===== config.mk =====
export PLATFORM = ihp-sg13g2
export DESIGN_NAME = scmp_bus_arb
export DESIGN_NICKNAME = d
export VERILOG_FILES = /design/src/rtl/scmp_bus_arb_pkg.sv /design/src/rtl/scmp_bus_arb_prio.sv /design/src/rtl/scmp_bus_arb.sv
export SDC_FILE = /design/constraint.sdc
export NUM_CORES = 1
export LEC_CHECK = 0
export ABC_AREA = 1
export BUFFER_PORTS_ARGS = -buffer_cell sg13g2_buf_2
export CORE_MARGIN = 18
export CORE_UTILIZATION = 47
export DETAILED_ROUTE_END_ITERATION = 8
export PLACE_DENSITY = 0.78
export SYNTH_ARGS = -nofsm -noshare
export SYNTH_HDL_FRONTEND = slang
export SYNTH_HIERARCHICAL = 1
export SYNTH_SLANG_ARGS = --single-unit

===== constraint.sdc =====
create_clock -name clk -period 1.4 [get_ports clk]
set_input_delay 0.07 -clock clk [delete_from_list [all_inputs] [get_ports clk]]
set_output_delay 0.07 -clock clk [all_outputs]
set_load 0.005 [all_outputs]

===== src/rtl/scmp_bus_arb_pkg.sv =====
// rtl/scmp_bus_arb_pkg.sv - shared types and counter widths for the SC/MP bus arbiter
package scmp_bus_pak;

    typedef enum logic [2:0] {
        IDLE,
        ARB,
        ADS,
        STROBE,
        END
    } BUS_ST_t;

    typedef enum logic {
        OWN_CPU,
        OWN_DMA
    } BUS_OWN_t;

    localparam int WAIT_CNT_W = 4;
    localparam int CONSEC_W   = 4;

endpackage


===== src/rtl/scmp_bus_arb_prio.sv =====
// rtl/scmp_bus_arb_prio.sv - DMA-first two-way selection with CPU starvation guard
module scmp_bus_prio
    import scmp_bus_pak::*;
#(
    parameter int DMA_MAX_CONSEC = 4
) (
    input  logic     clk,
    input  logic     rst,
    input  logic     idle,
    input  logic     cpu_req,
    input  logic     dma_req,
    output BUS_OWN_t winner,
    output logic     gnt_valid
);

    localparam logic [CONSEC_W-1:0] CONSEC_MAX = CONSEC_W'(DMA_MAX_CONSEC);

    logic [CONSEC_W-1:0] consec;

    always_comb begin
        gnt_valid = idle & (cpu_req | dma_req);
        winner    = OWN_CPU;
        if (dma_req && (!cpu_req || consec != CONSEC_MAX)) begin
            winner = OWN_DMA;
        end
    end

    // Only DMA grants taken while the CPU is waiting count toward starvation.
    always_ff @(posedge clk or posedge rst) begin
        if (rst) begin
            consec <= '0;
        end else if (idle) begin
            if (gnt_valid && winner == OWN_DMA && cpu_req) begin
                if (consec != CONSEC_MAX) begin
                    consec <= consec + 1'b1;
                end
            end else begin
                consec <= '0;
            end
        end
    end

endmodule


===== src/rtl/scmp_bus_arb.sv =====
// rtl/scmp_bus_arb.sv - SC/MP external bus controller arbitrating CPU and DMA cycles
module scmp_bus_arb
    import scmp_bus_pak::*;
#(
    parameter int ADDR_W         = 16,
    parameter int WAIT_STATES    = 2,
    parameter int DMA_MAX_CONSEC = 4
) (
    input  logic              clk,
    input  logic              rst,
    input  logic              cpu_req,
    input  logic              cpu_we,
    input  logic [ADDR_W-1:0] cpu_addr,
    input  logic [7:0]        cpu_wdata,
    output logic              cpu_ack,
    output logic [7:0]        cpu_rdata,
    input  logic              dma_req,
    input  logic              dma_we,
    input  logic [ADDR_W-1:0] dma_addr,
    input  logic [7:0]        dma_wdata,
    output logic              dma_ack,
    output logic [7:0]        dma_rdata,
    output logic              breq,
    input  logic              enin,
    output logic              enout,
    output logic [ADDR_W-1:0] mem_addr,
    output logic [7:0]        mem_wdata,
    input  logic [7:0]        mem_rdata,
    output logic              mem_ads,
    output logic              mem_rd,
    output logic              mem_wr,
    input  logic              mem_hold
);

    BUS_ST_t                 state;
    BUS_ST_t                 state_nxt;
    BUS_OWN_t                owner;
    BUS_OWN_t                winner;
    logic                    gnt_valid;
    logic                    we_q;
    logic [ADDR_W-1:0]       addr_q;
    logic [7:0]              wdata_q;
    logic [7:0]              rdata_q;
    logic [WAIT_CNT_W-1:0]   cnt;

    scmp_bus_prio #(
        .DMA_MAX_CONSEC(DMA_MAX_CONSEC)
    ) u_prio (
        .clk      (clk),
        .rst      (rst),
        .idle     (state == IDLE),
        .cpu_req  (cpu_req),
        .dma_req  (dma_req),
        .winner   (winner),
        .gnt_valid(gnt_valid)
    );

    always_comb begin
        state_nxt = state;
        case (state)
            IDLE:    if (gnt_valid) state_nxt = ARB;
            ARB:     if (enin) state_nxt = ADS;
            ADS:     state_nxt = STROBE;
            STROBE:  if (cnt == '0 && !mem_hold) state_nxt = END;
            END:     state_nxt = IDLE;
            default: state_nxt = IDLE;
        endcase
    end

    always_ff @(posedge clk or posedge rst) begin
        if (rst) begin
            state     <= IDLE;
            owner     <= OWN_CPU;
            we_q      <= 1'b0;
            addr_q    <= '0;
            wdata_q   <= '0;
            rdata_q   <= '0;
            cnt       <= '0;
            mem_addr  <= '0;
            mem_wdata <= '0;
        end else begin
            state <= state_nxt;
            if (gnt_valid) begin
                owner   <= winner;
                we_q    <= (winner == OWN_DMA) ? dma_we    : cpu_we;
                addr_q  <= (winner == OWN_DMA) ? dma_addr  : cpu_addr;
                wdata_q <= (winner == OWN_DMA) ? dma_wdata : cpu_wdata;
            end
            // Bus-facing copies change only when the bus is actually won.
            if (state == ARB && enin) begin
                mem_addr  <= addr_q;
                mem_wdata <= wdata_q;
            end
            if (state == ADS) begin
                cnt <= WAIT_CNT_W'(WAIT_STATES);
            end else if (state == STROBE && cnt != '0) begin
                cnt <= cnt - 1'b1;
            end
            if (state == STROBE && cnt == '0 && !mem_hold && !we_q) begin
                rdata_q <= mem_rdata;
            end
        end
    end

    assign breq      = (state != IDLE);
    assign enout     = enin & (state == IDLE) & ~cpu_req & ~dma_req;
    assign mem_ads   = (state == ADS);
    assign mem_rd    = (state == STROBE) & ~we_q;
    assign mem_wr    = (state == STROBE) & we_q;
    assign cpu_ack   = (state == END) & (owner == OWN_CPU);
    assign dma_ack   = (state == END) & (owner == OWN_DMA);
    assign cpu_rdata = rdata_q;
    assign dma_rdata = rdata_q;

endmodule


==> results of run 1 <==
## worst max-delay path, stage by stage, from the launching register on
cell and delay [ns]:
dfrbpq_1 0.21, nor2_2 0.08, nand2_1 0.07, inv_1 0.06, inv_1 0.08, o21ai_1 0.17
inv_2 0.07, buf_1 0.09, buf_1 0.15, a21oi_1 0.11, a22oi_1 0.06
## kinds of logic after synthesis
logic type      Yosys count  synth area share, %
compound gates           92                15.28
xor+xnor                  3               0.7567
simple gates            115                15.86
flops                    69                58.74
buf+inv                  80                9.365
## power by group through the flow
stage               Sequential [mW]  Clock (mW)  Combinational (mW)
detailed placement             4.24           0                2.08
floorplan                      4.20           0                1.20
global route                   4.30        1.57                2.52
CTS                            4.22        1.47                2.19
global placement               4.23           0                2.00
finish                         4.23        1.46                2.24
## worst paths after layout
check,start,slack (ns),to,depth (start not counted)
setup reg to reg,state[1]$_DFFE_PP0P_,0.12,addr_q[14]$_DFFE_PP0P_,10
hold / removal,cpu_req,0.02,u_prio/consec[0]$_DFFE_PP0P_,5
hold reg to reg,mem_addr[8]$_DFFE_PP0P_,0.29,mem_addr[8]$_DFFE_PP0P_,2
min in group asynchronous,rst,0.39,u_prio/consec[3]$_DFFE_PP0P_,3
setup / recovery,state[1]$_DFFE_PP0P_,0.12,addr_q[14]$_DFFE_PP0P_,10
max in group asynchronous,rst,0.57,addr_q[6]$_DFFE_PP0P_,5
## state kept, by name (all words and copies together), names as in the netlist
| signal | cells |
|---|---|
| mem_wdata | 8 |
| u_prio/consec | 4 |
| owner | 1 |
| cpu_rdata | 8 |
| state | 3 |
| addr_q | 16 |
| wdata_q | 8 |
| cnt | 4 |
| mem_addr | 16 |
| we_q | 1 |
## cell type report
| cell class | count | area share, % |
|---|---|---|
| Sequential cell | 69 | 40.65 |
| Timing Repair Buffer | 214 | 27.91 |
| Multi-Input combinational cell | 210 | 22.17 |
| Clock buffer | 17 | 4.713 |
| Inverter | 55 | 3.840 |
| Clock inverter | 11 | 0.7201 |
## per-layer routing
metal / routed length, um / vias up / global-route usage [%]
Metal5: 0 / - / 0
Metal4: 945 / 0 / 0.5181
Metal3: 5149 / 147 / 11.84
Metal2: 8024 / 1430 / 26.75
Metal1: - / 1643 / -
## through the flow
step / cells / utilization, % / hold slack [ns] / power [mW]
after floorplan: 359 / - / 0.1705 / 5.404
after global placement: 486 / 56.66 / 0.2438 / 6.236
after detailed placement: 486 / 56.66 / 0.2496 / 6.326
after CTS: 573 / 68.35 / 0.001289 / 7.887
after global routing: 576 / 68.71 / 0.01290 / 8.396
final: 576 / 68.71 / 0.01952 / 7.931
## placed cells by master (no fill, tap or decap), types with 4 or more instances in the layout
| cell | n |
|---|---|
| inv_2 | 4 |
| o21ai_1 | 39 |
| nand3_1 | 5 |
| buf_8 | 16 |
| nor2_1 | 10 |
| a22oi_1 | 25 |
| nand2_2 | 4 |
| buf_2 | 115 |
| inv_1 | 61 |
| nand2_1 | 80 |
| a21oi_1 | 28 |
| buf_1 | 37 |
| dfrbpq_1 | 69 |
| dlygate4sd3_1 | 60 |
| nor2_2 | 7 |
## what timing repair did
item | in CTS | in global routing
endpoints found under the setup margin | 0 | 24
gates resized for setup | 0 | 5
setup buffers | 0 | 2
endpoints found under the hold margin | 34 | 4
hold buffers | 59 | 1
==> impl_metrics.csv, run 1 <==
group,metric,value,unit
flow_run,maxCapViolCount,0,
floorplanning,num_rows,29,
routing,routedWlPerCell,24.51,um
critical_path,criticalPathCategory,"register to register",
placed_design,place_congestion,0.5165,
floorplanning,die_x,146.7,um
final_layout,final_nets,631,
critical_path,cp_max_fo,8,
power,p_int,5.851,mW
outcome,outcome,"finished with violations",
final_layout,seq_area,3380,sq um
floorplanning,die-height,146.7,um
cts,clk_latency,0.34,ns
sta,max_freq,781.9,MHz
cts,htreeDepth,4,
sta,setup_viol,0,
power,powerDensity,953.8,nW/um^2
global_routing,grt_start_max_net_pins,17,
sta,fanout_violations,1,
global_routing,overflow,0,
yosys,ys_ff_latch,69,
sta,fin_crit_sh,91.36,%
yosys,synthTopCellsByArea,"dfrbpq_1, nand2_1, o21ai_1",
yosys,synthTopCellsByCount,"nand2_1, dfrbpq_1, inv_1",
yosys,synth-seq-area-share,58.74,%
yosys,synth.most_common_cell,"nand2_1",
floorplanning,dieArea,21510,sq um
routing,drtAntennaViolNets,0,
floorplanning,n_tap_cell,0,
sta,finClkSkew,0.004926,ns
routing,drc,0,
final_layout,finalInstanceArea,8315,sq um
sta,drv_slew,0,
final_layout,area_growth,44.48,%
routing,totalWireLength,14120,um
yosys,syn_area,5755,sq um
yosys,syn_nets,423,
global_routing,grt_pass1_wl,21980,um
sta,max_slew_margin,90.44,%
global_routing,grt_pass1_vias,3203,
sta,tns,0,ns
power,power.switching,2.080,mW
final_layout,drive_above_1_share,26.39,%
placed_design,io_buffers,110,
power,max-vdd-ir-drop,9784,uV
sta,worstMarginPinSlew,0.2398,ns
yosys,synth_top_area_share,58.74,%
routing,via_per_inst,5.590,
power,leakage,311.0,nW
sta,setup_slack,0.1210,ns
routing,drt_first_pass_iters,4,
floorplanning,design.core.area,12100,sq um
cts,cts_buffers,17,
cts,cts.sinks,69,
yosys,ys.flop_type,"dfrbpq_1",
final_layout,multiInputGateArea,1843,sq um
cts,cts_tree,"done",
floorplanning,io_pins,111,
yosys,synth_cell_types,23,
power,p_sw_share,26.22,%
global_routing,track_usage,9.283,%
placed_design,dp_slack,0.02140,ns
floorplanning,start_util,47.56,%
sta,fin_crit,1.279,ns
cts,clk_pin_slew,0.03,ns
cts,cts_max_path_buffers,2,
critical_path,cp-end-kind,"register",
yosys,synth_largest_area_cell,"dfrbpq_1",
hold_path,hold_class,"input pin to register",
placed_design,hpwl,9643,um
yosys,avgSynthCellArea,16.03,sq um
placed_design,placed_area,6857,sq um
critical_path,crit_arrival,1.49,ns
final_layout,fill_cells,546,
power,clkPwrFrac,18.4,%
routing,vias,3220,
power,comb_power_share,28.3,%
global_routing,antenna_found_initial,0,
power,pwr-share-seq,53.3,%
yosys,ys_warn_count,4,
sta,hold_viol_final,0,
outcome,violations,"max-fanout violations",
critical_path,required,1.61,ns
routing,drtIter0Drc,227,
final_layout,num_antenna_cells,0,
critical_path,start_kind,"register",
cts,cts_root_buffer,"buf_4",
yosys,syn_inst,359,
(Power assumes the default switching activity.)
==> run 2, diff against run 1 <==
==> constraint.sdc (replaced) <==
create_clock -name clk -period 1.4 [get_ports clk]
set_input_delay 0.14 -clock clk [delete_from_list [all_inputs] [get_ports clk]]
set_output_delay 0.14 -clock clk [all_outputs]
set_load 0.005 [all_outputs]
==> impl_metrics.csv, run 2 (synthesis gave the netlist of run 1 again) <==
group,metric,value,unit
final_layout,final_nets,609,
floorplanning,dieArea,21510,sq um
sta,fin_crit_sh,89.95,%
sta,worstMarginPinSlew,0.2376,ns
critical_path,cp-end-kind,"register",
sta,setup_viol,0,
sta,max_freq,794.1,MHz
placed_design,io_buffers,110,
floorplanning,die_x,146.7,um
cts,cts.sinks,69,
sta,fanout_violations,1,
cts,cts_max_path_buffers,2,
floorplanning,start_util,47.56,%
power,leakage,319.7,nW
cts,cts_buffers,17,
placed_design,placed_area,6933,sq um
floorplanning,n_tap_cell,0,
floorplanning,die-height,146.7,um
final_layout,finalInstanceArea,7922,sq um
global_routing,antenna_found_initial,0,
routing,vias,3014,
flow_run,maxCapViolCount,0,
routing,wl_metal3,5026,um
floorplanning,design.core.area,12100,sq um
power,powerDensity,991.7,nW/um^2
cts,cts_tree,"done",
final_layout,area_growth,37.64,%
final_layout,layout.cells.non_filler,554,
routing,drtAntennaViolNets,0,
sta,max_slew_margin,90.52,%
routing,via_per_inst,5.440,
routing,wirelength_metal2,7723,um
final_layout,mostFrequentLayoutCells,"buf_2, nand2_1, dfrbpq_1",
routing,totalWireLength,13260,um
routing,metal4_length,506,um
routing,drt_first_pass_iters,4,
power,power.total,7.856,mW
global_routing,grt_pass1_vias,3037,
cts,clk_latency,0.33,ns
final_layout,num_antenna_cells,0,
final_layout,biggestRegsByFlops,"addr_q (16), mem_addr (16)",
global_routing,grt_start_max_net_pins,17,
cts,htreeDepth,4,
placed_design,hpwl,9987,um
global_routing,track_usage,8.489,%
routing,drc,0,
sta,fin_crit,1.259,ns
sta,hold_viol_final,0,
critical_path,required,1.60,ns
placed_design,place_congestion,0.5156,
hold_path,hold_class,"input pin to register",
sta,finClkSkew,0.004622,ns
critical_path,cp_max_fo,8,
sta,drv_slew,0,
critical_path,criticalPathCategory,"register to register",
global_routing,overflow,0,
global_routing,grt_pass1_wl,20200,um
floorplanning,num_rows,29,
cts,cts_root_buffer,"buf_4",
routing,routedWlPerCell,23.93,um
routing,drtIter0Drc,195,
floorplanning,io_pins,111,
critical_path,crit_arrival,1.46,ns
outcome,outcome,"finished with violations",
final_layout,layout_commonest_cell,"buf_2",
critical_path,start_kind,"register",
final_layout,drive_above_1_share,27.62,%
power,max-vdd-ir-drop,12280,uV
cts,clk_pin_slew,0.03,ns
outcome,violations,"max-fanout violations",
placed_design,dp.cells,493,
==> run 2: cell count changes in the layout (fill, tap and decap cells not counted) <==
| cell | previous run | this run |
|---|---|---|
| buf_1 | 37 | 41 |
| buf_4 | 3 | 4 |
| buf_8 | 16 | 17 |
| dlygate4sd3_1 | 60 | 32 |
| nor2_1 | 10 | 11 |
| nor2_2 | 7 | 6 |
==> run 2: cell type report <==
type / count / area, sq um
sequential: 69 / 3380
timing repair buffer: 192 / 1931
clock inverter: 11 / 59.88
multi-input combinational: 210 / 1840
fill: 605 / 4180
clock buffer: 17 / 391.9
inverter: 55 / 319.3
==> run 2: path summary, 6_finish.rpt <==
kind	startpoint	endpoint	slack, ns	cells past startpoint
worst max-delay path	state[1]$_DFFE_PP0P_	wdata_q[6]$_DFFE_PP0P_	0.14	10
worst min-delay path	dma_addr[1]	addr_q[1]$_DFFE_PP0P_	0.01	3
worst max register to register	state[1]$_DFFE_PP0P_	wdata_q[6]$_DFFE_PP0P_	0.14	10
worst min register to register	mem_addr[5]$_DFFE_PP0P_	mem_addr[5]$_DFFE_PP0P_	0.29	2
max in group asynchronous	rst	state[2]$_DFFE_PP0P_	0.92	4
min in group asynchronous	rst	mem_addr[7]$_DFFE_PP0P_	0.08	2
==> run 2: per-stage QoR <==
stage / worst slack, ns / hold WS (ns) / setup TNS, ns / utilization (%)
global placement: 0.1462 / 0.2766 / 0 / 57.29
detailed placement: 0.05463 / 0.2802 / 0 / 57.29
floorplan: 0.1299 / 0.2442 / 0 / -
CTS: 0.04053 / 0.003539 / 0 / 65.07
global route: -0.001596 / 0.001668 / -0.001596 / 65.46
finish: 0.1407 / 0.01134 / 0 / 65.46
==> run 2: timing repair <==
action / CTS / global route
setup endpoints to repair: 0 / 23
hold endpoints to repair: 30 / 2
gates resized for setup: 0 / 3
setup buffers: 0 / 1
hold buffers: 30 / 2
==> run 2: worst max-delay path, stage by stage, from the launching register on <==
cell	delay, ns
dfrbpq_1	0.20
nor2_1	0.10
nand2_1	0.08
inv_1	0.06
inv_1	0.08
o21ai_1	0.14
inv_2	0.08
buf_4	0.11
buf_2	0.11
a21oi_1	0.09
a22oi_1	0.08
==> run 2: per-layer routing <==
metal | GRT usage (%) | part of all wire (%) | vias up
Metal2 | 24.11 | 58 | 1335
Metal5 | 0 | 0 | -
Metal3 | 11.32 | 38 | 74
Metal1 | - | - | 1605
Metal4 | 0.1727 | 3.8 | 0
==> run 2: power breakdown <==
| part | total, mW | internal [mW] | switching [mW] |
|---|---|---|---|
| Clock | 1.43 | 0.884 | 0.550 |
| Sequential | 4.22 | 3.94 | 0.276 |
| Combinational | 2.21 | 1.00 | 1.20 |
==> run 3, diff against run 2 <==
--- a/config.mk
+++ b/config.mk
@@ -5,12 +5,12 @@
 export SDC_FILE = /design/constraint.sdc
 export NUM_CORES = 1
 export LEC_CHECK = 0
-export ABC_AREA = 1
+export ABC_AREA = 0
 export BUFFER_PORTS_ARGS = -buffer_cell sg13g2_buf_2
 export CORE_MARGIN = 18
-export CORE_UTILIZATION = 47
+export CORE_UTILIZATION = 46
 export DETAILED_ROUTE_END_ITERATION = 8
-export PLACE_DENSITY = 0.78
+export PLACE_DENSITY_LB_ADDON = 0.3
 export SYNTH_ARGS = -nofsm -noshare
 export SYNTH_HDL_FRONTEND = slang
 export SYNTH_HIERARCHICAL = 1
==> impl_metrics.csv, run 3 <==
group,metric,value,unit
routing,wl_metal3,4706,um
hold_path,min_from,"mem_rdata[7]",
yosys,synthTopCellsByArea,"dfrbpq_1, mux2_1, a21oi_1",
floorplanning,die_x,147.6,um
routing,drt_first_pass_iters,4,
critical_path,crit_top_cell,"buf_2",
sta,setup_slack,0.1308,ns
critical_path,cp-end-kind,"primary output",
sta,tns,0,ns
floorplanning,num_rows,29,
yosys,ys_warn_count,4,
critical_path,criticalPathCategory,"register to primary output",
outcome,outcome,"finished with violations",
critical_path,reg2reg_to,"cpu_rdata[1]$_DFFE_PP0P_",
sta,drv_slew,0,
cts,clk_pin_slew,0.03,ns
final_layout,mostFrequentLayoutCells,"buf_2, dfrbpq_1, a21oi_1",
floorplanning,design.core.area,12150,sq um
routing,vias,2479,
final_layout,final_nets,514,
routing,drc,0,
hold_path,whs_endpoint,"cpu_rdata[7]$_DFFE_PP0P_",
final_layout,layout_commonest_cell,"buf_2",
final_layout,area_growth,29.57,%
global_routing,grt_pass1_vias,2622,
yosys,ys_ff_latch,69,
global_routing,track_usage,7.090,%
final_layout,fill_cells,638,
floorplanning,die-height,147.6,um
final_layout,final_core_utilization,61.02,%
floorplanning,dieArea,21770,sq um
yosys,synth.most_common_cell,"dfrbpq_1",
placed_design,place_congestion,0.5270,
outcome,violations,"max-fanout violations",
sta,setup_viol,0,
power,leakage,344.6,nW
floorplanning,io_pins,111,
final_layout,num_antenna_cells,0,
final_layout,layout.cells.non_filler,459,
hold_path,whs_path_depth,2,
sta,finClkSkew,0.002738,ns
power,powerDensity,1024,nW/um^2
critical_path,critPathMaxStageDelay,0.23,ns
critical_path,required,1.26,ns
sta,fin_crit,1.269,ns
yosys,synth-seq-area-share,59.05,%
yosys,syn_inst,300,
cts,htreeDepth,4,
yosys,synth_largest_area_cell,"dfrbpq_1",
cts,post-cts-setup-buffers,0,
sta,max_slew_margin,89.49,%
power,p_int,5.881,mW
placed_design,dp.cells,423,
power,p_sw_share,22.57,%
critical_path,crit_arrival,1.13,ns
critical_path,crit_start,"state[0]$_DFFE_PP0P_",
routing,drtIter0Drc,110,
sta,fanout_violations,1,
power,comb_power_share,24.6,%
yosys,avgSynthCellArea,19.08,sq um
critical_path,cpLargestDelayFamily,"buffers and inverters",
sta,fin_crit_sh,90.66,%
routing,wirelength_metal2,6359,um
power,power.switching,1.715,mW
floorplanning,n_tap_cell,0,
critical_path,regToRegSetupSlack,0.22,ns
routing,totalWireLength,11130,um
power,pwr-share-seq,56.8,%
floorplanning,start_util,47.10,%
cts,cts.sinks,69,
yosys,synth_cell_types,26,
final_layout,drive_above_1_share,30.28,%
global_routing,antenna_found_initial,0,
global_routing,overflow,0,
placed_design,io_buffers,110,
final_layout,biggestRegsByFlops,"addr_q (16), mem_addr (16)",
critical_path,rr_worst_depth,4,
cts,cts_root_buffer,"buf_4",
yosys,syn_nets,364,
global_routing,grt_pass1_wl,17160,um
yosys,synth_top_area_share,59.05,%
cts,cts_tree,"done",
cts,cts_buffers,17,
power,max-vdd-ir-drop,17540,uV
cts,clk_latency,0.32,ns
yosys,syn_area,5724,sq um
placed_design,hpwl,8927,um
yosys,synthTopCellsByCount,"dfrbpq_1, a21oi_1, mux2_1",
sta,max_freq,787.9,MHz
critical_path,cp_max_fo,7,
placed_design,dp_slack,0.2158,ns
critical_path,reg2reg_from,"cnt[0]$_DFFE_PP0P_",
routing,metal4_length,64,um
cts,cts_max_path_buffers,2,
power,clkPwrFrac,18.5,%
routing,via_per_inst,5.401,
hold_path,hold_class,"input pin to register",
flow_run,maxCapViolCount,0,
routing,drtAntennaViolNets,0,
critical_path,crit_chain,"nor3_1 -> buf_2 -> inv_1 -> nor4_1 -> buf_2",
routing,routedWlPerCell,24.25,um
sta,hold_viol_final,0,
sta,rsz0062_at_grt,"false",
global_routing,grt_start_max_net_pins,17,
critical_path,start_kind,"register",
sta,worstMarginPinSlew,0.2636,ns
critical_path,slowest_stage,"dfrbpq_1",
yosys,ys.flop_type,"dfrbpq_1",
critical_path,crit_buf_inv,3,
[run 3: changes by cell type after synthesis, moves of 5 or more]
| cell | change |
|---|---|
| nor2b_1 | +28 |
| o21ai_1 | -30 |
| nor2_1 | +20 |
| mux2_1 | +34 |
| nand2b_1 | +5 |
| nand2_1 | -75 |
| a21oi_1 | +24 |
| nor3_1 | +5 |
| nor2_2 | -5 |
| inv_1 | -41 |
| a22oi_1 | -25 |
[run 3: layer usage]
metal	part of all wire, %	up-vias	global-route usage (%)
Metal5	0	-	0
Metal4	0.58	0	0
Metal3	42	14	10.81
Metal2	57	1075	18.48
Metal1	-	1390	-
[run 3: logic make-up after synthesis]
kind of cell           share of synthesized area, %
flip-flops                                    59.05
buffers and inverters                         4.311
AO/OA/AOI/OAI                                 10.59
AND/OR/NAND/NOR                               15.28
multiplexers                                  10.78
[run 3: worst max-delay path by stage]
stage                               endpoint  slack, ns  depth (start not counted)
floorplan             addr_q[10]$_DFFE_PP0P_       0.24                          8
global placement    cpu_rdata[3]$_DFFE_PP0P_       0.25                          4
detailed placement  cpu_rdata[6]$_DFFE_PP0P_       0.22                          4
CTS                                    enout       0.07                          5
global route                           enout       0.04                          5
finish                                 enout       0.13                          5
[run 3: power by group through the flow]
stage / Clock (mW) / Combinational [mW] / Sequential, mW
finish: 1.41 / 1.87 / 4.32
global placement: 0 / 1.83 / 4.33
global route: 1.53 / 2.10 / 4.40
detailed placement: 0 / 1.88 / 4.35
floorplan: 0 / 1.14 / 4.25
CTS: 1.44 / 1.90 / 4.33
[run 3: layout make-up]
cell class	count	area, sq um	share of cell area (%)
sequential	69	3380	45.57
multi-input combinational	197	2097	28.28
timing repair buffer	154	1426	19.23
clock buffer	17	391.9	5.284
inverter	11	61.69	0.8317
clock inverter	11	59.88	0.8072
[run 3: metrics by stage]
stage	hold WS (ns)	total power, mW	area [sq um]
after floorplan	0.1987	5.391	5726
after global placement	0.2863	6.155	6833
after detailed placement	0.2879	6.228	6833
after CTS	0.001824	7.671	7383
after global routing	0.0004355	8.031	7417
final	0.01328	7.596	7417
[run 3: repair_timing]
| action | CTS | global route |
|---|---|---|
| endpoints found under the setup margin | 0 | 1 |
| hold buffers | 6 | 2 |
| endpoints found under the hold margin | 6 | 2 |
| gates resized for setup | 0 | 1 |
